### src/rtl/bridge_pkg.sv
// Types local to the RAM-to-bus read/write bridge.
package bridge_pkg;

  typedef enum logic {
    IDLE,
    WAIT_RESP
  } state_t;

  typedef enum logic [1:0] {
    NONE,
    SLV_ERR,
    TIMEOUT
  } err_cause_t;

endpackage

### src/rtl/bus_pkg.sv
// Shared system-bus command and response codes (OCP-like encoding).
package bus_pkg;

  typedef enum logic [2:0] {
    CMD_IDLE = 3'd0,
    CMD_WR   = 3'd1,
    CMD_RD   = 3'd2
  } mcmd_t;

  typedef enum logic [1:0] {
    RESP_NULL = 2'b00,
    RESP_DVA  = 2'b01,
    RESP_ERR  = 2'b11
  } sresp_t;

endpackage

### src/rtl/bus_if.sv
// OCP-like system bus with single-beat commands and responses.
interface Bus_if
  import bus_pkg::*;
#(
  parameter int ADDR_W = 32,
  parameter int DATA_W = 32
);
  mcmd_t                 MCmd;
  logic [ADDR_W-1:0]     MAddr;
  logic [DATA_W-1:0]     MData;
  logic                  MDataValid;
  logic [DATA_W/8-1:0]   MByteEn;
  logic                  MRespAccept;
  logic                  MReset_n;
  logic                  SCmdAccept;
  sresp_t                SResp;
  logic [DATA_W-1:0]     SData;

  modport master (output MCmd, MAddr, MData, MDataValid, MByteEn, MRespAccept, MReset_n,
                  input  SCmdAccept, SResp, SData);
  modport slave  (input  MCmd, MAddr, MData, MDataValid, MByteEn, MRespAccept, MReset_n,
                  output SCmdAccept, SResp, SData);
endinterface

### src/rtl/ram_if.sv
// Stalling RAM-style core port; the bridge sits on the memory side.
interface Ram_if #(
  parameter int ADDR_W = 32,
  parameter int DATA_W = 32
);
  logic                  en;
  logic                  we;
  logic [ADDR_W-1:0]     addr;
  logic [DATA_W/8-1:0]   be;
  logic [DATA_W-1:0]     data_w;
  logic [DATA_W-1:0]     data_r;
  logic                  delay;

  modport memory (input en, we, addr, be, data_w, output data_r, delay);
  modport core   (output en, we, addr, be, data_w, input data_r, delay);
endinterface

### src/rtl/bridge_timeout.sv
// Saturating response-wait counter; o_expire flags the last allowed cycle.
module bridge_timeout #(
  parameter int TIMEOUT_CYCLES = 256
) (
  input  logic clk,
  input  logic reset,
  input  logic i_clr,
  input  logic i_en,
  output logic o_expire
);

  localparam int CW = (TIMEOUT_CYCLES > 2) ? $clog2(TIMEOUT_CYCLES) : 1;
  localparam logic [CW-1:0] LAST = CW'((TIMEOUT_CYCLES > 0) ? TIMEOUT_CYCLES - 1 : 0);

  logic [CW-1:0] r_cnt;

  always_ff @(posedge clk) begin
    if (reset || i_clr) begin
      r_cnt <= '0;
    end else if (i_en && (r_cnt != '1)) begin
      r_cnt <= r_cnt + 1'b1;
    end
  end

  assign o_expire = (TIMEOUT_CYCLES > 0) && (r_cnt == LAST);

endmodule

### src/rtl/bridge_ram2bus_rw.sv
// Read/write bridge from the stalling RAM port to the bus, with posted
// writes, back-to-back issue, slave-error handling and a response watchdog.
module bridge_ram2bus_rw
  import bridge_pkg::*;
  import bus_pkg::*;
#(
  parameter int ADDR_W         = 32,
  parameter int POSTED_WRITES  = 1,
  parameter int TIMEOUT_CYCLES = 256
) (
  input  logic              clk,
  input  logic              reset,
  Ram_if.memory             ram,
  Bus_if.master             bus,
  input  logic              err_clr,
  output logic              err,
  output logic              err_timeout,
  output logic [ADDR_W-1:0] err_addr
);

  state_t            r_state;
  logic [ADDR_W-1:0] r_pend_addr;
  logic              r_err;
  logic              r_err_to;
  logic [ADDR_W-1:0] r_err_addr;

  logic       w_wait, w_dva, w_serr, w_expire, w_done;
  logic       w_issue, w_acc, w_enter;
  err_cause_t w_cause;

  assign w_wait  = (r_state == WAIT_RESP);
  assign w_dva   = w_wait && (bus.SResp == RESP_DVA);
  assign w_serr  = w_wait && (bus.SResp == RESP_ERR);
  assign w_done  = w_dva || w_serr || (w_wait && w_expire);
  assign w_issue = ram.en && !reset && (!w_wait || w_done);
  assign w_acc   = w_issue && bus.SCmdAccept;
  assign w_enter = w_acc && (!ram.we || (POSTED_WRITES == 0));

  always_comb begin
    w_cause = NONE;
    if (w_done && !w_dva) begin
      w_cause = w_serr ? SLV_ERR : TIMEOUT;
    end
  end

  bridge_timeout #(
    .TIMEOUT_CYCLES(TIMEOUT_CYCLES)
  ) u_timeout (
    .clk      (clk),
    .reset    (reset),
    .i_clr    (!w_wait || w_enter),
    .i_en     (w_wait),
    .o_expire (w_expire)
  );

  assign bus.MReset_n    = ~reset;
  assign bus.MRespAccept = 1'b1;
  assign bus.MAddr       = ram.addr;
  assign bus.MByteEn     = ram.be;
  assign bus.MCmd        = !w_issue ? CMD_IDLE : (ram.we ? CMD_WR : CMD_RD);
  assign bus.MDataValid  = w_issue && ram.we;
  assign bus.MData       = bus.MDataValid ? ram.data_w : '0;

  // A refused command at done_now is already covered by the issue-not-accepted term.
  assign ram.delay  = !reset && ((w_wait && !w_done) || (w_issue && !bus.SCmdAccept));
  assign ram.data_r = (w_dva && !reset) ? bus.SData : '0;

  always_ff @(posedge clk) begin
    if (reset) begin
      r_state     <= IDLE;
      r_pend_addr <= '0;
      r_err       <= 1'b0;
      r_err_to    <= 1'b0;
      r_err_addr  <= '0;
    end else begin
      if (w_enter) begin
        r_state     <= WAIT_RESP;
        r_pend_addr <= ram.addr;
      end else if (w_done) begin
        r_state <= IDLE;
      end
      // A fresh error beats a simultaneous clear.
      if ((w_cause != NONE) && (!r_err || err_clr)) begin
        r_err      <= 1'b1;
        r_err_to   <= (w_cause == TIMEOUT);
        r_err_addr <= r_pend_addr;
      end else if (err_clr) begin
        r_err      <= 1'b0;
        r_err_to   <= 1'b0;
        r_err_addr <= '0;
      end
    end
  end

  assign err         = r_err;
  assign err_timeout = r_err_to;
  assign err_addr    = r_err_addr;

endmodule

### src/flat_wrapper.sv
// flat-port wrapper written by rule: the top's interface ports become plain ports
module bridge_ram2bus_rw_flat import bridge_pkg::*; import bus_pkg::*;
#(
  parameter int ADDR_W         = 32,
  parameter int POSTED_WRITES  = 1,
  parameter int TIMEOUT_CYCLES = 256
)
  (clk, reset, err_clr, err, err_timeout, err_addr, ram_en, ram_we, ram_addr, ram_be, ram_data_w, ram_data_r, ram_delay, bus_MCmd, bus_MAddr, bus_MData, bus_MDataValid, bus_MByteEn, bus_MRespAccept, bus_MReset_n, bus_SCmdAccept, bus_SResp, bus_SData);
  Ram_if #(.ADDR_W(ADDR_W)) ram_i ();
  Bus_if #(.ADDR_W(ADDR_W)) bus_i ();
  input  logic clk;
  input  logic reset;
  input  logic err_clr;
  output logic err;
  output logic err_timeout;
  output logic [ADDR_W-1:0] err_addr;
  input wire logic [$bits(ram_i.en)-1:0] ram_en;
  input wire logic [$bits(ram_i.we)-1:0] ram_we;
  input wire logic [$bits(ram_i.addr)-1:0] ram_addr;
  input wire logic [$bits(ram_i.be)-1:0] ram_be;
  input wire logic [$bits(ram_i.data_w)-1:0] ram_data_w;
  output wire logic [$bits(ram_i.data_r)-1:0] ram_data_r;
  output wire logic [$bits(ram_i.delay)-1:0] ram_delay;
  output wire logic [$bits(bus_i.MCmd)-1:0] bus_MCmd;
  output wire logic [$bits(bus_i.MAddr)-1:0] bus_MAddr;
  output wire logic [$bits(bus_i.MData)-1:0] bus_MData;
  output wire logic [$bits(bus_i.MDataValid)-1:0] bus_MDataValid;
  output wire logic [$bits(bus_i.MByteEn)-1:0] bus_MByteEn;
  output wire logic [$bits(bus_i.MRespAccept)-1:0] bus_MRespAccept;
  output wire logic [$bits(bus_i.MReset_n)-1:0] bus_MReset_n;
  input wire logic [$bits(bus_i.SCmdAccept)-1:0] bus_SCmdAccept;
  input wire logic [$bits(bus_i.SResp)-1:0] bus_SResp;
  input wire logic [$bits(bus_i.SData)-1:0] bus_SData;
  assign ram_i.en = ram_en;
  assign ram_i.we = ram_we;
  assign ram_i.addr = ram_addr;
  assign ram_i.be = ram_be;
  assign ram_i.data_w = ram_data_w;
  assign ram_data_r = ram_i.data_r;
  assign ram_delay = ram_i.delay;
  assign bus_MCmd = bus_i.MCmd;
  assign bus_MAddr = bus_i.MAddr;
  assign bus_MData = bus_i.MData;
  assign bus_MDataValid = bus_i.MDataValid;
  assign bus_MByteEn = bus_i.MByteEn;
  assign bus_MRespAccept = bus_i.MRespAccept;
  assign bus_MReset_n = bus_i.MReset_n;
  assign bus_i.SCmdAccept = bus_SCmdAccept;
  assign bus_i.SResp = bus_SResp;
  assign bus_i.SData = bus_SData;
  bridge_ram2bus_rw #(.ADDR_W(ADDR_W), .POSTED_WRITES(POSTED_WRITES), .TIMEOUT_CYCLES(TIMEOUT_CYCLES)) u_core (.clk(clk), .reset(reset), .ram(ram_i), .bus(bus_i), .err_clr(err_clr), .err(err), .err_timeout(err_timeout), .err_addr(err_addr));
endmodule
### config.mk
export PLATFORM = ihp-sg13g2
export DESIGN_NAME = bridge_ram2bus_rw_flat
export DESIGN_NICKNAME = d
export VERILOG_FILES = /design/src/rtl/bridge_pkg.sv /design/src/rtl/bus_pkg.sv /design/src/rtl/bus_if.sv /design/src/rtl/ram_if.sv /design/src/rtl/bridge_timeout.sv /design/src/rtl/bridge_ram2bus_rw.sv /design/src/flat_wrapper.sv
export SDC_FILE = /design/constraint.sdc
export NUM_CORES = 1
export LEC_CHECK = 0
export BUFFER_PORTS_ARGS = -buffer_cell sg13g2_buf_2
export CORE_MARGIN = 25
export CORE_UTILIZATION = 43
export CTS_CLUSTER_DIAMETER = 100
export CTS_CLUSTER_SIZE = 8
export DETAILED_ROUTE_END_ITERATION = 6
export GPL_TIMING_DRIVEN = 0
export HOLD_SLACK_MARGIN = 0.1
export PLACE_DENSITY = 0.8
export SYNTH_ARGS = -nofsm -noshare
export SYNTH_HDL_FRONTEND = slang
export SYNTH_SLANG_ARGS = --single-unit
### constraint.sdc
create_clock -name clk -period 1.2 [get_ports clk]
set_input_delay 0.12 -clock clk [delete_from_list [all_inputs] [get_ports clk]]
set_output_delay 0.12 -clock clk [all_outputs]
set_load 0.02 [all_outputs]
### ihp-sg13g2_excerpts/config.mk
# Some lines of ihp-sg13g2/config.mk
# The design's config.mk overrides what is set with ?=.
export DONT_USE_CELLS += \
sg13g2_lgcp_1 \
sg13g2_sighold \
sg13g2_slgcp_1 \
sg13g2_dfrbp_2
export IO_PLACER_V ?= Metal2
export IO_PLACER_H ?= Metal3
export MIN_ROUTING_LAYER    ?= Metal2
export MAX_ROUTING_LAYER    ?= Metal5
### ihp-sg13g2_excerpts/tech.lef
# Some lines of ihp-sg13g2/lef/sg13g2_tech.lef
LAYER Metal2
  TYPE ROUTING ;
  DIRECTION VERTICAL ;
  PITCH 0.48 ;
  WIDTH 0.20 ;
END Metal2
LAYER Metal3
  TYPE ROUTING ;
  DIRECTION HORIZONTAL ;
  PITCH 0.42 ;
  WIDTH 0.20 ;
END Metal3
LAYER Metal4
  TYPE ROUTING ;
  DIRECTION VERTICAL ;
  PITCH 0.48 ;
  WIDTH 0.20 ;
END Metal4
LAYER Metal5
  TYPE ROUTING ;
  DIRECTION HORIZONTAL ;
  PITCH 0.42 ;
  WIDTH 0.20 ;
END Metal5
# Some lines of ihp-sg13g2/lef/sg13g2_stdcell.lef
SITE CoreSite
  CLASS CORE ;
  SIZE 0.48 BY 3.78 ;
END CoreSite
### ihp-sg13g2_excerpts/setRC.tcl
# Some lines of ihp-sg13g2/setRC.tcl
# kohm/um and pF/um, for estimates until the routed wires are extracted.
set_layer_rc -layer Metal2 -resistance 2.53519E-03 -capacitance 1.69121E-04
set_layer_rc -layer Metal3 -resistance 1.54329E-03 -capacitance 1.82832E-04
set_layer_rc -layer Metal4 -resistance 6.31424E-04 -capacitance 1.66454E-04
set_layer_rc -layer Metal5 -resistance 6.84051E-04 -capacitance 8.57431E-05
set_wire_rc -signal -resistance 2.07259E-03 -capacitance 1.73072E-04
set_wire_rc -clock -resistance 2.48603E-03 -capacitance 1.44812E-04
### ihp-sg13g2_excerpts/cells.lib
/* Excerpt of the cell library that the flow read, with its values unchanged. It holds, for a
   selection of cell families, the type with the most instances after synthesis of run 1. Some cells
   of the worst setup path after layout of run 1 are included. Some of that path's arcs have their
   delay table, with only the index points near the path's slews and loads. Other cells, attributes
   and tables are omitted. */
/* ihp-sg13g2/lib/sg13g2_stdcell_typ_1p20V_25C.lib */
library (sg13g2_stdcell_typ_1p20V_25C) {
  delay_model : table_lookup;
  capacitive_load_unit (1,pf);
  leakage_power_unit : "1pW";
  time_unit : "1ns";
  voltage_unit : "1V";
  nom_temperature : 25;
  nom_voltage : 1.2;
  operating_conditions (sg13g2_stdcell_typ_1p20V_25C) {
    process : 1;
    temperature : 25;
    voltage : 1.2;
  }
  lu_table_template (TIMING_DELAY_7x7ds1) {
    variable_1 : input_net_transition;
    variable_2 : total_output_net_capacitance;
  }
  cell (sg13g2_and2_1) {
    area : 9.072;
    cell_leakage_power : 137.61;
    pin (X) {
      direction : "output";
      function : "(A*B)";
    }
    pin (A) {
      direction : "input";
      capacitance : 0.00254256;
    }
    pin (B) {
      direction : "input";
      capacitance : 0.00253612;
    }
  }
  cell (sg13g2_and2_2) {
    area : 10.8864;
    pin (X) {
      direction : "output";
      function : "(A*B)";
      timing () {
        related_pin : "A";
        timing_sense : positive_unate;
        timing_type : combinational;
        cell_rise (TIMING_DELAY_7x7ds1) {
          index_1 ("0.0186, 0.0966");
          index_2 ("0.001, 0.0468");
          values ( \
            "0.0820807, 0.159907", \
            "0.118442, 0.19711" \
          );
        }
      }
    }
    pin (A) {
      direction : "input";
      capacitance : 0.00253864;
    }
    pin (B) {
      direction : "input";
      capacitance : 0.00255322;
    }
  }
  cell (sg13g2_and4_1) {
    area : 14.5152;
    pin (X) {
      direction : "output";
      function : "(A*B*C*D)";
      timing () {
        related_pin : "A";
        timing_sense : positive_unate;
        timing_type : combinational;
        cell_rise (TIMING_DELAY_7x7ds1) {
          index_1 ("0.0966, 0.174, 0.3294");
          index_2 ("0.001, 0.0234");
          values ( \
            "0.14386, 0.227413", \
            "0.168425, 0.252895", \
            "0.205512, 0.291996" \
          );
        }
      }
    }
    pin (A) {
      direction : "input";
      capacitance : 0.00236977;
    }
    pin (B) {
      direction : "input";
      capacitance : 0.00249579;
    }
    pin (C) {
      direction : "input";
      capacitance : 0.00249119;
    }
    pin (D) {
      direction : "input";
      capacitance : 0.00249915;
    }
  }
  cell (sg13g2_buf_1) {
    area : 7.2576;
    cell_leakage_power : 110.317;
    pin (X) {
      direction : "output";
      function : "A";
    }
    pin (A) {
      direction : "input";
      capacitance : 0.00226339;
    }
  }
  cell (sg13g2_buf_16) {
    area : 45.36;
    pin (X) {
      direction : "output";
      function : "A";
      timing () {
        related_pin : "A";
        timing_sense : positive_unate;
        timing_type : combinational;
        cell_rise (TIMING_DELAY_7x7ds1) {
          index_1 ("0.0186, 0.0966");
          index_2 ("0.001, 0.3744");
          values ( \
            "0.0559696, 0.129942", \
            "0.09361, 0.168776" \
          );
        }
      }
    }
    pin (A) {
      direction : "input";
      capacitance : 0.0170499;
    }
  }
  cell (sg13g2_buf_2) {
    area : 9.072;
    pin (X) {
      direction : "output";
      function : "A";
      timing () {
        related_pin : "A";
        timing_sense : positive_unate;
        timing_type : combinational;
        cell_fall (TIMING_DELAY_7x7ds1) {
          index_1 ("0.0186, 0.0966, 0.174");
          index_2 ("0.001, 0.0468, 0.078");
          values ( \
            "0.0610477, 0.122568, 0.157706", \
            "0.0973287, 0.160149, 0.195372", \
            "0.121182, 0.185907, 0.221283" \
          );
        }
      }
    }
    pin (A) {
      direction : "input";
      capacitance : 0.00261926;
    }
  }
  cell (sg13g2_dfrbpq_1) {
    area : 48.9888;
    cell_leakage_power : 510.516;
    pin (Q) {
      direction : "output";
      function : "IQ";
    }
    pin (CLK) {
      direction : "input";
      capacitance : 0.00276968;
    }
    pin (D) {
      direction : "input";
      capacitance : 0.00141962;
    }
    pin (RESET_B) {
      direction : "input";
      capacitance : 0.00508666;
    }
    ff (IQ,IQN) {
      clear : "RESET_B'";
      clocked_on : "CLK";
      next_state : "D";
    }
  }
  cell (sg13g2_dfrbpq_2) {
    area : 50.8032;
    pin (Q) {
      direction : "output";
      function : "IQ";
      timing () {
        related_pin : "CLK";
        timing_sense : non_unate;
        timing_type : rising_edge;
        cell_rise (TIMING_DELAY_7x7ds1) {
          index_1 ("0.0186, 0.0966");
          index_2 ("0.001, 0.0468");
          values ( \
            "0.167479, 0.239245", \
            "0.205028, 0.276785" \
          );
        }
      }
    }
    pin (CLK) {
      direction : "input";
      capacitance : 0.00277906;
    }
    pin (D) {
      direction : "input";
      capacitance : 0.00142328;
    }
    pin (RESET_B) {
      direction : "input";
      capacitance : 0.00513072;
    }
    ff (IQ,IQN) {
      clear : "RESET_B'";
      clocked_on : "CLK";
      next_state : "D";
    }
  }
  cell (sg13g2_mux2_1) {
    area : 18.144;
    cell_leakage_power : 246.339;
    pin (X) {
      direction : "output";
      function : "(!S*A0)+(S*A1)";
    }
    pin (A0) {
      direction : "input";
      capacitance : 0.00278055;
    }
    pin (A1) {
      direction : "input";
      capacitance : 0.00288461;
    }
    pin (S) {
      direction : "input";
      capacitance : 0.00505031;
    }
  }
  cell (sg13g2_nand4_1) {
    area : 10.8864;
    pin (Y) {
      direction : "output";
      function : "!(A*B*C*D)";
      timing () {
        related_pin : "C";
        timing_sense : negative_unate;
        timing_type : combinational;
        cell_fall (TIMING_DELAY_7x7ds1) {
          index_1 ("0.0186, 0.0966, 0.174");
          index_2 ("0.001, 0.0234, 0.039");
          values ( \
            "0.0791897, 0.257114, 0.379621", \
            "0.10484, 0.287102, 0.410026", \
            "0.122763, 0.31317, 0.436788" \
          );
        }
      }
    }
    pin (A) {
      direction : "input";
      capacitance : 0.00287103;
    }
    pin (B) {
      direction : "input";
      capacitance : 0.00301034;
    }
    pin (C) {
      direction : "input";
      capacitance : 0.00302907;
    }
    pin (D) {
      direction : "input";
      capacitance : 0.00299934;
    }
  }
  cell (sg13g2_nor2b_1) {
    area : 9.072;
    cell_leakage_power : 130.258;
    pin (Y) {
      direction : "output";
      function : "!(A+!B_N)";
    }
    pin (A) {
      direction : "input";
      capacitance : 0.00292348;
    }
    pin (B_N) {
      direction : "input";
      capacitance : 0.00226593;
    }
  }
  cell (sg13g2_o21ai_1) {
    area : 9.072;
    pin (Y) {
      direction : "output";
      function : "!((A1+A2)*B1)";
      timing () {
        related_pin : "A1";
        timing_sense : negative_unate;
        timing_type : combinational;
        cell_rise (TIMING_DELAY_7x7ds1) {
          index_1 ("0.0186, 0.0966");
          index_2 ("0.001, 0.0234");
          values ( \
            "0.0668415, 0.223627", \
            "0.0953483, 0.256032" \
          );
        }
      }
    }
    pin (A1) {
      direction : "input";
      capacitance : 0.00337155;
    }
    pin (A2) {
      direction : "input";
      capacitance : 0.0033406;
    }
    pin (B1) {
      direction : "input";
      capacitance : 0.00320963;
    }
  }
}
## After elaboration in Yosys (flattened, before gate mapping)

Cells that the tools add are included.

| storage, ports and cells | value |
|---|---|
| output and inout bits | 141 |
| input port bits | 108 |
| register bits after elaboration | 75 |
| word-level logic and storage cells | 58 |

| cells by class | value |
|---|---|
| reductions and logical operators | 32 |
| muxes and demuxes | 13 |
| bitwise logic cells | 1 |
| add/sub/neg operators | 1 |
| eq/ne operators | 5 |

Operators by type and width:

| cell | number |
|---|---|
| 32-bit two-way mux | 4 |
| 1-bit logical AND | 15 |
| 8-bit by 1-bit adder with 8-bit output (second input constant) | 1 |
| 8-bit equality test (second input constant) | 1 |
| 8-bit inequality test (second input constant) | 1 |
| 1-bit zero test | 7 |
| 1-bit logical OR | 7 |
| 2-bit two-way mux | 3 |
| 2-bit nonzero test | 3 |
| 1-bit two-way mux | 5 |
| 2-bit equality test (second input constant) | 2 |
| 3-bit two-way mux | 1 |
| 2-bit by 1-bit equality test with 1-bit output (second input constant) | 1 |
| 1-bit inverter | 1 |

## Logic depth before layout (Yosys ltp)

Gate-level depths: netlist of run 1.

| depth | value |
|---|---|
| depth after elaboration | 10 |
| depth in mapped cells | 8 |
| mapped depth without buffers | 4 |

## Hierarchy

A second synthesis of run 1 with hierarchy kept.

| second synthesis, totals | value |
|---|---|
| cells, all modules | 436 |
| area total of the unflattened synthesis | 7821.9 um2 |

Modules (own cells, without submodules):

| module | cells an instance | instances | area an instance (um2) | sequential area each (um2) |
|---|---|---|---|---|
| bridge_ram2bus_rw | 387 | 1 | 7019.9 | 3282.2 |
| bridge_timeout | 49 | 1 | 802.0 | 391.9 |

## Worst setup path before layout of run 1

OpenSTA, ideal clock, no wires.

| timing path | value |
|---|---|
| path kind | reg2out |
| from | register u_core.u_timeout.r_cnt[0] |
| to | output port bus_MData[22] |
| arrival | 1.128 ns |
| path buffers | 4 |
| slack | -0.048 ns |
| required time | 1.080 ns |
| cell stages (with the launch flop) | 9 |
| cells stage by stage | dfrbpq_1 > buf_8 > nand4_1 > buf_4 > o21ai_1 > and4_1 > buf_8 > buf_16 > and2_1 |

| between the ends | value |
|---|---|
| word-level cells in the longest chain between the ends | 7 |

Ends and longest elaborated chain:

| element | line | source |
|---|---|---|
| start, declared | bridge_timeout.sv:15 | `logic [CW-1:0] r_cnt;` |
| start signal, assigned | bridge_timeout.sv:21 | `r_cnt <= r_cnt + 1'b1;` |
| 8-bit equality test | bridge_timeout.sv:25 | `assign o_expire = (TIMEOUT_CYCLES > 0) && (r_cnt == LAST);` |
| 1-bit logical AND | bridge_ram2bus_rw.sv:34 | `assign w_done = w_dva \|\| w_serr \|\| (w_wait && w_expire);` |
| 1-bit logical OR | bridge_ram2bus_rw.sv:34 |  |
| 1-bit logical OR | bridge_ram2bus_rw.sv:35 | `assign w_issue = ram.en && !reset && (!w_wait \|\| w_done);` |
| 1-bit logical AND | bridge_ram2bus_rw.sv:35 |  |
| 1-bit logical AND | bridge_ram2bus_rw.sv:61 | `assign bus.MDataValid = w_issue && ram.we;` |
| named net bus_MDataValid | flat_wrapper.sv:27 | `output wire logic [$bits(bus_i.MDataValid)-1:0] bus_MDataValid;` |
| 32-bit two-way mux | bridge_ram2bus_rw.sv:62 | `assign bus.MData = bus.MDataValid ? ram.data_w : '0;` |
| end, declared | flat_wrapper.sv:26 | `output wire logic [$bits(bus_i.MData)-1:0] bus_MData;` |

The timed path passes the listed nets, and every way through them passes these cells.

## Worst setup path in the final report of run 1

| timing path | value |
|---|---|
| from | register u_core.u_timeout.r_cnt[5] |
| to | output port bus_MData[21] |

| between the ends | value |
|---|---|
| word-level cells in the longest chain between the ends | 7 |

Ends and longest elaborated chain:

| element | line |
|---|---|
| 8-bit equality test | bridge_timeout.sv:25 |
| 1-bit logical AND | bridge_ram2bus_rw.sv:34 |
| 1-bit logical OR | bridge_ram2bus_rw.sv:34 |
| 1-bit logical OR | bridge_ram2bus_rw.sv:35 |
| 1-bit logical AND | bridge_ram2bus_rw.sv:35 |
| 1-bit logical AND | bridge_ram2bus_rw.sv:61 |
| 32-bit two-way mux | bridge_ram2bus_rw.sv:62 |

No other way between the ends.

## Cells and area after synthesis of run 1, for the excerpt's cell types

Cells by type:

| library cell | number | area (um2) |
|---|---|---|
| dfrbpq_1 | 75 | 3674.2 |
| and2_1 | 66 | 598.8 |
| mux2_1 | 65 | 1179.4 |
| nor2b_1 | 65 | 589.7 |
| buf_1 | 62 | 450.0 |
| o21ai_1 | 9 | 81.6 |
| buf_16 | 6 | 272.2 |
| and4_1 | 4 | 58.1 |
| buf_2 | 4 | 36.3 |
| nand4_1 | 2 | 21.8 |
| types not in the excerpt (18) | 118 | 990.7 |
| all cells | 476 | 7952.5 |

## Worst setup path after layout of run 1, arc by arc

Loads are pin plus wire capacitance. Wire resistance can move a delay away from a plain table lookup.

| launch | value |
|---|---|
| path kind | reg2out |
| clock arrival at the launching flip-flop | 0.3317 ns |

Arcs:

| library cell | timing arc | transitions | wire delay to the input (ns) | slew at the input (ns) | fanout | output load (pF) | cell delay (ns) | arrival at the output (ns) |
|---|---|---|---|---|---|---|---|---|
| dfrbpq_2 | CLK->Q | rise->rise | 0.0000 | 0.0328 | 2 | 0.0125 | 0.1923 | 0.5240 |
| nand4_1 | C->Y | rise->fall | 0.0002 | 0.0391 | 1 | 0.0032 | 0.1031 | 0.6272 |
| buf_2 | A->X | fall->fall | 0.0000 | 0.0756 | 2 | 0.0104 | 0.1003 | 0.7276 |
| o21ai_1 | A1->Y | fall->rise | 0.0001 | 0.0301 | 2 | 0.0089 | 0.1266 | 0.8544 |
| and4_1 | A->X | rise->rise | 0.0001 | 0.1304 | 1 | 0.0103 | 0.1892 | 1.0437 |
| buf_8 | A->X | rise->rise | 0.0001 | 0.0658 | 3 | 0.0335 | 0.0914 | 1.1352 |
| buf_16 | A->X | rise->rise | 0.0005 | 0.0312 | 2 | 0.0357 | 0.0688 | 1.2046 |
| buf_16 | A->X | rise->rise | 0.0003 | 0.0231 | 3 | 0.0289 | 0.0636 | 1.2684 |
| buf_16 | A->X | rise->rise | 0.0001 | 0.0212 | 8 | 0.0324 | 0.0634 | 1.3320 |
| and2_2 | A->X | rise->rise | 0.0002 | 0.0219 | 1 | 0.0194 | 0.1146 | 1.4468 |
| buf_8 | A->X | rise->rise | 0.0006 | 0.0554 | 1 | 0.0259 | 0.0834 | 1.5308 |

| end of the path | value |
|---|---|
| arrival | 1.5313 ns |
| required time | 1.0800 ns |
| slack | -0.4513 ns |

==> run metrics, run 1 <==
hold path start bus_SResp[0]; actual transition at the worst max-transition pin 0.208 ns; Max Fanout on Critical Path 8; RSZ-0062 raised after global routing yes; Num CTS Buffers 17; synthesized instance count 476; Top-Level Pins around 250; post-synthesis sequential element count 75; required time at the worst-slack endpoint 1.08 ns; cell depth of the worst hold path 4; register-to-register path setup slack -0.23 ns; simple-gate portion of the synthesized area 23.4%; n_taps 0; number of clock sinks seen by CTS 75; # setup viols final 124; Max Clock Freq 0.606 GHz; pin count of the biggest net entering global routing 17; proportion of synthesized area in mux cells 14.8%; standard cell core area 17900 sq um; relative max-transition margin 91.7%; number of antenna violations at the first check in global routing 0; endpoint with the worst hold slack u_core.err_timeout$_SDFFE_PP0P_; WL final between 20 and 30 mm; worst r2r dst u_core.r_pend_addr[15]$_SDFFE_PP0P_; layout net count 1000; largest voltage drop on the vdd net 7.99 mV; final routed wire length divided by cell count 28.4 um; final worst slack -0.451 ns; Inserted Diodes 0; Arrival @ worst endpoint ~1.5 ns; first-pass GRT wire length 35.1 mm; xor/xnor share of the synthesized area 0.548%; DR vias between 4000 and 5000; Post-route DRC 0; count of filler cells inserted in the layout 748; max-fanout violation count 1; class of the most critical setup path flip-flop to output port; number of global-route vias before repair 4401; Routability Congestion 0.680; final hold slack 0.131 ns; final-report hold violation count 0; Site Rows 35; Skew-Pair Late Insertion Delay between 0.3 and 0.4 ns; warnings from Yosys 1; fraction of the yosys area taken by sequential cells 46.2%; R2R depth 11; floorplan die height 186 um; CTS H-tree lvls 4; number of pins exceeding their max-slew limit in the final report 0; Iteration-0 DRC Markers 216; combinational family with the most area after synthesis simple AND/OR/NAND/NOR gates; Power Dens Cells 454 nW/um^2; final worst path period need 1.65 ns; I/O Buffers 239; overall die area approximately 35000 sq um; area growth from synthesis to final layout 63.3%; Post-Synthesis Cell Area ~8000 sq um; Min-Delay Path Class input port to flip-flop; Distinct cells, synth 28; share of the core filled with cells in the final layout 72.5%; Layout Skew a little over 0.005 ns; ratio of cells with drive above 1 in the final layout 36.8%; Detailed Place HPWL 19.7 mm; via-per-instance ratio 4.85; max-capacitance violation count 0; period utilization 138%; failing checks max-fanout violations, negative setup slack; leakage dissipation about 450 nW; horizontal die dimension 186 um; endpoint kind of the worst setup timing path output port; category of the worst setup path launch point flip-flop; Global Route Usage Sum about a tenth; result of the run complete, but fails checks; clock transition at the register clock pins on the worst setup and hold paths after CTS 0.03 ns; reg-to-reg critical path startpoint u_core.u_timeout.r_cnt[5]$_SDFFE_PP0P_; buffer depth of the longest clock path 2; root buffer cell buf_4; drt pass-1 iters 4; starting density of the core 44.4%; synthesized-area fraction occupied by ao, oa, aoi and oai cells 1.71%; syn avg cell area around 17 sq um; final global-route overflow total 0; Antenna Violating Nets Remaining 0; TritonCTS clock tree done
[critical path, cell delays in order, from the launching register on]
cell,delay (ns)
dfrbpq_2,0.19
nand4_1,0.10
buf_2,0.10
o21ai_1,0.13
and4_1,0.19
buf_8,0.09
buf_16,0.07
buf_16,0.06
buf_16,0.06
and2_2,0.11
buf_8,0.08
[cells in the final DEF, fill, tap and decap left out, drive strengths merged, types with 5 or more instances in the layout]
cell type    netlist  routed
inv               37      42
o21ai              9       9
nor2b             66      66
nand3              5       5
dlygate4sd3        0      35
a21oi              6       6
nor3              39      39
mux2              65      65
nor2               9       9
buf               76     380
dfrbpq            75      75
tiehi              1      76
and2              66      66
[how the worst max path moves through the flow]
stage | startpoint | end | slack (ns) | depth (start not counted)
after CTS | u_core.u_timeout.r_cnt[7]$_SDFFE_PP0P_ | bus_MData[20] | -0.41 | 9
after floorplan | u_core.u_timeout.r_cnt[0]$_SDFFE_PP0P_ | u_core.r_pend_addr[0]$_SDFFE_PP0P_ | -0.007 | 8
after global routing | u_core.u_timeout.r_cnt[6]$_SDFFE_PP0P_ | bus_MData[20] | -0.55 | 10
after detailed placement | u_core.u_timeout.r_cnt[6]$_SDFFE_PP0P_ | u_core.r_pend_addr[24]$_SDFFE_PP0P_ | -0.41 | 8
final | u_core.u_timeout.r_cnt[5]$_SDFFE_PP0P_ | bus_MData[21] | -0.45 | 10
after global placement | u_core.u_timeout.r_cnt[6]$_SDFFE_PP0P_ | bus_MData[21] | -0.18 | 8
[routing by layer]
layer   GRT usage (%)  vias up  wire length (um)
Metal3           14.4      119             10600
Metal4          0.197        2               831
Metal1              -     2309                 -
Metal5              0        -                 2
Metal2           24.5     1907             13900
[metrics by stage]
step                      power [mW]  std cells  setup WS [ns]  setup TNS [ns]  cell area [sq um]
after floorplan                 3.79        551       -0.00675          -0.252               8550
after global placement          4.02        790         -0.181          -12.37              10700
after detailed placement        4.05        814         -0.414          -27.78              10900
after CTS                       5.88        881         -0.412          -26.10              12600
after global routing            6.09        895         -0.546          -40.31              13000
final                           5.90        895         -0.451          -29.09              13000
[report_power, final]
group	internal, mW	switching [mW]
registers	3.43	0.00695
clock network	1.02	0.664
logic	0.451	0.327
total	4.90	0.997
[registers in the layout (all words and copies together), names as in the netlist]
register and flops:
u_core.err_addr 32, u_core.r_pend_addr 32, u_core.u_timeout.r_cnt 8, u_core.err 1, u_core.err_timeout 1, u_core.r_state 1
[cells in the mapped netlist]
| library cell | count | share of area, % |
|---|---|---|
| or3_1 | 1 | 0.16 |
| buf_16 | 6 | 3.4 |
| nor2b_1 | 65 | 7.4 |
| nor3_1 | 39 | 4.4 |
| buf_1 | 62 | 5.7 |
| nor4_1 | 2 | 0.27 |
| mux2_1 | 65 | 15 |
| or2_1 | 1 | 0.11 |
| nor2_1 | 9 | 0.82 |
| a21oi_1 | 6 | 0.68 |
| tielo | 1 | 0.091 |
| xnor2_1 | 1 | 0.18 |
| nand4_1 | 2 | 0.27 |
| and3_1 | 1 | 0.16 |
| nand2b_1 | 4 | 0.46 |
| buf_4 | 1 | 0.18 |
| buf_2 | 4 | 0.46 |
| and2_1 | 66 | 7.5 |
| nor2b_2 | 1 | 0.16 |
| nand2_1 | 3 | 0.27 |
| inv_1 | 37 | 2.5 |
| nand3_1 | 5 | 0.57 |
| dfrbpq_1 | 75 | 46 |
| tiehi | 1 | 0.091 |
| o21ai_1 | 9 | 1.0 |
| xor2_1 | 2 | 0.37 |
| and4_1 | 4 | 0.73 |
| buf_8 | 3 | 0.89 |
[layout make-up]
type,instances,area [sq um],share of cell area [%]
flip-flops and latches,75,3690,28.4
multi-input cells,286,3290,25.3
clock inverters,5,27.2,0.210
tie cells,77,559,4.30
clock buffers,17,392,3.02
plain buffers,69,702,5.41
inverters,37,201,1.55
repair buffers,329,4130,31.8
[cell families after synthesis]
kind of cell,Yosys count
flops,75
compound gates,15
buf+inv,113
mux,65
other cells,2
xor+xnor,3
simple gates,203
[repair_timing]
action                                  in CTS  in global routing
endpoints found under the setup margin     124                126
hold endpoints to repair                    35                  0
hold buffers                                35                  0
gates resized for setup                     78                 31
setup buffers                               14                 16
pin swaps                                   11                 10
Power figures use the tool's default switching activity.
==> run 2, diff against run 1 <==
--- a/config.mk
+++ b/config.mk
@@ -13,6 +13,7 @@
 export DETAILED_ROUTE_END_ITERATION = 6
 export GPL_TIMING_DRIVEN = 0
 export HOLD_SLACK_MARGIN = 0.1
+export MAX_ROUTING_LAYER = Metal4
 export PLACE_DENSITY = 0.8
 export SYNTH_ARGS = -nofsm -noshare
 export SYNTH_HDL_FRONTEND = slang
==> run 2 against run 1 <==
Against the previous run: the run still ends with max-fanout violations, negative setup slack unresolved; global-route usage rose by 3.7 points; critical path depth unchanged; critical endpoint unchanged; utilization increased by 0.091 points; wire length grew 0.31%; cell area is 0.13% higher; sequential share of layout area barely moved; final cell count stayed put; clock power is essentially flat; non-clock buffer count unchanged; clock skew down 0.0024 ns; setup slack got worse by 0.00065 ns.
==> run metrics, run 2 (synthesized netlist as in run 1, its figures left out) <==
Antenna Violating Nets Remaining 0; buffer depth of the longest clock path 2; clock transition at the register clock pins on the worst setup and hold paths after CTS 0.03 ns; result of the run complete, but fails checks; required time at the worst-slack endpoint 1.08 ns; TritonCTS clock tree done; pin count of the biggest net entering global routing 17; Inserted Diodes 0; leakage dissipation about 450 nW; layout net count 1000; Arrival @ worst endpoint 1.53 ns; Max Clock Freq 0.605 GHz; final-report hold violation count 0; Routability Congestion 0.861; commonest cells after routing, fill and taps aside buf_2, buf_1, tiehi, dfrbpq_1; root buffer cell buf_4; drt pass-1 iters 4; Num CTS Buffers 17; floorplan die height 186 um; Tot Pwr 5.90 mW; number of pins exceeding their max-slew limit in the final report 0; number of clock sinks seen by CTS 75; number of global-route vias before repair 4444; Post-route DRC 0; Site Rows 35; horizontal die dimension roughly 190 um; # setup viols final 124; actual transition at the worst max-transition pin 0.199 ns; Top-Level Pins between 200 and 250; clock power share 28.6%; class of the most critical setup path flip-flop to output port; category of the worst setup path launch point flip-flop; n_taps 0; final routed wire length divided by cell count 28.4 um; first-pass GRT wire length 35.3 mm; register-to-register path setup slack -0.24 ns; Skew-Pair Late Insertion Delay 0.34 ns; internal power consumption roughly 4.9 mW; I/O Buffers 239; failing checks max-fanout violations, negative setup slack; via-per-instance ratio 4.88; WL final 25.5 mm; number of antenna violations at the first check in global routing 0; period utilization 138%; switching power share of the total 17.0%; dpl ws -0.414 ns; standard cell core area ~18000 sq um; ratio of cells with drive above 1 in the final layout 36.9%; Psw 1.00 mW; CTS H-tree lvls 4; Power Dens Cells 454 nW/um^2; final global-route overflow total 0; area growth from synthesis to final layout 63.5%; relative max-transition margin 92.1%; max-capacitance violation count 0; max-fanout violation count 1; most common cell after layout, fill and taps aside buf_2; Iteration-0 DRC Markers 215; portion of total power attributed to combinational logic between 10% and 20%; largest voltage drop on the vdd net 7.92 mV; Detailed Place HPWL 19.7 mm; RSZ-0062 raised after global routing yes; Layout Skew roughly 0.0027 ns; starting density of the core 44.4%; part of the total power dissipated in sequential elements approximately 58%; overall die area 34600 sq um; DR vias 4366; Max Fanout on Critical Path 8; final worst path period need 1.65 ns; final worst slack -0.452 ns; Min-Delay Path Class input port to flip-flop; endpoint kind of the worst setup timing path output port; Global Route Usage Sum 13.2%
run 2: layer usage:
layer	track usage (%)	vias to the layer above	wire, um
Metal2	24.5	1937	14000
Metal5	-	-	0
Metal4	0.249	0	744
Metal3	14.4	127	10700
Metal1	-	2302	-
run 2: cell type report:
type	instances	area, sq um
Buffer	69	702
Clock inverter	5	27.2
Timing Repair Buffer	329	4150
Inverter	37	201
Clock buffer	17	392
Fill cell	743	4900
Tie cell	77	559
Sequential cell	75	3690
Multi-Input combinational cell	286	3290
run 2: final timing paths:
check / startpoint / to / cells after the start
worst max-delay path: u_core.u_timeout.r_cnt[6]$_SDFFE_PP0P_ / bus_MData[21] / 10
worst min-delay path: bus_SResp[0] / u_core.err_timeout$_SDFFE_PP0P_ / 4
worst max register to register: u_core.u_timeout.r_cnt[6]$_SDFFE_PP0P_ / u_core.r_pend_addr[15]$_SDFFE_PP0P_ / 11
worst min register to register: u_core.u_timeout.r_cnt[3]$_SDFFE_PP0P_ / u_core.u_timeout.r_cnt[3]$_SDFFE_PP0P_ / 2
run 2: power by group through the flow:
stage | Clock [mW] | Sequential [mW] | Combinational, mW
5_1_grt | 1.82 | 3.44 | 0.832
2_1_floorplan | 0 | 3.47 | 0.324
6_report | 1.69 | 3.44 | 0.781
3_3_place_gp | 0 | 3.47 | 0.551
3_5_place_dp | 0 | 3.47 | 0.582
4_1_cts | 1.72 | 3.44 | 0.722
run 2: metrics by stage:
stage                     utilization [%]  hold WS [ns]  setup TNS [ns]  area, sq um  instances
final                                72.6         0.131          -29.32        13000        895
after global routing                 72.6         0.123          -40.22        13000        895
after CTS                            70.5         0.112          -26.10        12600        881
after detailed placement             60.8         0.319          -27.78        10900        814
after global placement               59.8         0.313          -12.37        10700        790
after floorplan                         -         0.273          -0.252         8550        551
run 2: critical path, stage by stage (launching register included):
cell and delay [ns]:
dfrbpq_2 0.19, nand4_1 0.11, buf_2 0.10, o21ai_1 0.13, and4_1 0.19, buf_8 0.09
buf_16 0.07, buf_16 0.06, buf_16 0.06, and2_2 0.11, buf_8 0.08
run 2: what timing repair did:
item	CTS	global route
setup endpoints to repair	124	126
setup buffers	14	15
pin swaps	11	10
gates cloned	0	0
hold buffers	35	0
gates resized for setup	78	29
hold endpoints to repair	35	0
==> run 3, diff against run 2 <==
--- a/config.mk
+++ b/config.mk
@@ -15,6 +15,7 @@
 export HOLD_SLACK_MARGIN = 0.1
 export MAX_ROUTING_LAYER = Metal4
 export PLACE_DENSITY = 0.8
+export SKIP_CTS_REPAIR_TIMING = 1
 export SYNTH_ARGS = -nofsm -noshare
 export SYNTH_HDL_FRONTEND = slang
 export SYNTH_SLANG_ARGS = --single-unit
==> run 3 against run 2 <==
Against the previous run: the flow still finishes with violations (max-fanout violations, negative setup slack); non-clock buffer count grew 9; register-to-register slack lost 0.07 ns; combinational power grew 0.6%; die area is the same; global-route usage shrank 1.3 points; clock skew grew 0.0013 ns; sequential share of layout area shrank 0.37 points; via count grew 1.3%; critical path type unchanged; largest cell class unchanged.
==> run metrics, run 3 (synthesized netlist as in run 1, its figures left out) <==
routed length on Metal2 14.2 mm; n_taps 0; WL final approximately 26 mm; Max Fanout on Critical Path 8; Min-Delay Path Class input port to flip-flop; pin count of the biggest net entering global routing 17; count of non-filler cells in the finished layout approximately 900; via-per-instance ratio 4.89; final global-route overflow total 0; largest incremental delay on the critical path 0.23 ns; number of global-route vias before repair 4097; summed area of non-filler cells in the final layout 13200 sq um; endpoint kind of the worst setup timing path output port; area occupied by multi-input gates between 3000 and 4000 sq um; class of the most critical setup path flip-flop to output port; standard cell core area between 15000 and 20000 sq um; actual transition at the worst max-transition pin 0.219 ns; GR peak layer Metal2; global routing usage on Metal2 between 20% and 30%; relative max-transition margin 91.2%; flip-flop and latch area between 3000 and 4000 sq um; cell chain of the critical path nand4_1 -> buf_2 -> o21ai_1 -> and4_1 -> buf_8 -> buf_16 -> buf_16 -> and2_2 -> buf_8; overall die area around 35000 sq um; result of the run complete, but fails checks; category of the worst setup path launch point flip-flop; final worst path period need approximately 1.7 ns; largest voltage drop on the vdd net between 4 and 5 mV; drt pass-1 iters 4; GRT Metal4 Usage 0.118%; R2R depth 11; required time at the worst-slack endpoint 1.08 ns; CTS H-tree lvls 4; Inserted Diodes 0; Site Rows 35; area growth from synthesis to final layout 65.7%; number of pins exceeding their max-slew limit in the final report 0; share of the core filled with cells in the final layout approximately 74%; Power Dens Cells approximately 450 nW/um^2; first-pass GRT wire length 31.7 mm; DR vias 4422; Routability Congestion 0.861; root buffer cell buf_4; Num CTS Buffers 17; max-fanout violation count 1; Arrival @ worst endpoint ~1.6 ns; RSZ-0062 raised after global routing yes; worst r2r dst u_core.r_pend_addr[30]$_SDFFE_PP0P_; count of filler cells inserted in the layout ~730; ratio of cells with drive above 1 in the final layout 36.5%; placed cell count 814; number of antenna violations at the first check in global routing 0; failing checks max-fanout violations, negative setup slack; endpoint with the worst hold slack u_core.err_timeout$_SDFFE_PP0P_; layout net count 1009; Top-Level Pins 249; routed length on Metal3 10.6 mm; # setup viols final 100; number of clock sinks seen by CTS 75; TritonCTS clock tree done; register-to-register path setup slack -0.31 ns; slowest cell on the critical path and4_1; floorplan die height roughly 190 um; Antenna Violating Nets Remaining 0; final routed wire length divided by cell count ~28 um; starting density of the core 44.4%; final worst slack -0.528 ns; setup_tns -32.70 ns; Post-route DRC 0; most common cell after layout, fill and taps aside buf_2; max-capacitance violation count 0; Placed Area 10900 sq um; horizontal die dimension 186 um; commonest cells after routing, fill and taps aside buf_2, buf_1, tiehi, dfrbpq_1; period utilization 144%; Max Clock Freq between 0.5 and 0.6 GHz; Metal4 WL 816 um; Skew-Pair Late Insertion Delay roughly 0.33 ns; leakage dissipation 446 nW; cell depth of the worst hold path 4; Global Route Usage Sum 11.9%; I/O Buffers about 240; reg-to-reg critical path startpoint u_core.u_timeout.r_cnt[7]$_SDFFE_PP0P_; Metal3 Use GR between 10% and 20%; Iteration-0 DRC Markers 243; buffer depth of the longest clock path 2; final-report hold violation count 0; Layout Skew about 0.0039 ns; Detailed Place HPWL a little under 20 mm; hold path start bus_SResp[0]; clock transition at the register clock pins on the worst setup and hold paths after CTS 0.03 ns
==> run 3: cell count changes in the layout (fill, tap and decap cells not counted), sizes merged <==
cell,change
buf,+8
dlygate4sd3,+1
==> run 3: worst max-delay path, delay by kind of cell, from the launching register on <==
kind                   cells  cell delay [ns]
buffers and inverters      5             0.43
and+or+nand+nor            3             0.45
DFF                        1             0.20
AOI/OAI and AO/OA          1             0.19
==> run 3: metrics by stage <==
step / setup slack [ns] / hold slack, ns / power (mW)
6_report: -0.528 / 0.136 / 5.91
5_1_grt: -0.621 / 0.129 / 6.09
4_1_cts: -0.742 / 0.0248 / 5.74
3_5_place_dp: -0.414 / 0.319 / 4.05
3_3_place_gp: -0.181 / 0.313 / 4.02
2_1_floorplan: -0.00675 / 0.273 / 3.79
==> run 3: layout make-up <==
cell class | count | area share [%]
repair buffers | 336 | 32.0
plain buffers | 71 | 6.10
inverters | 37 | 1.53
flip-flops and latches | 75 | 28.0
multi-input cells | 286 | 25.0
clock inverters | 5 | 0.207
tie cells | 77 | 4.24
clock buffers | 17 | 2.97
==> run 3: power breakdown <==
| part | total [mW] | switching, mW | internal (mW) |
|---|---|---|---|
| logic | 0.786 | 0.329 | 0.457 |
| registers | 3.44 | 0.00695 | 3.43 |
| clock network | 1.68 | 0.667 | 1.02 |
| total | 5.91 | 1.00 | 4.90 |
==> run 3: metal layers <==
| metal | part of all wire [%] | vias up |
|---|---|---|
| Metal1 | - | 2321 |
| Metal2 | 55 | 1984 |
| Metal3 | 42 | 117 |
| Metal4 | 3.2 | 0 |
| Metal5 | 0 | - |
==> run 3: how the worst max path moves through the flow <==
stage	cells past startpoint	from	to
floorplan	8	u_core.u_timeout.r_cnt[0]$_SDFFE_PP0P_	u_core.r_pend_addr[0]$_SDFFE_PP0P_
global placement	8	u_core.u_timeout.r_cnt[6]$_SDFFE_PP0P_	bus_MData[21]
detailed placement	8	u_core.u_timeout.r_cnt[6]$_SDFFE_PP0P_	u_core.r_pend_addr[24]$_SDFFE_PP0P_
CTS	9	u_core.u_timeout.r_cnt[6]$_SDFFE_PP0P_	bus_MData[21]
global route	9	u_core.u_timeout.r_cnt[7]$_SDFFE_PP0P_	bus_MData[21]
finish	9	u_core.u_timeout.r_cnt[7]$_SDFFE_PP0P_	bus_MData[23]
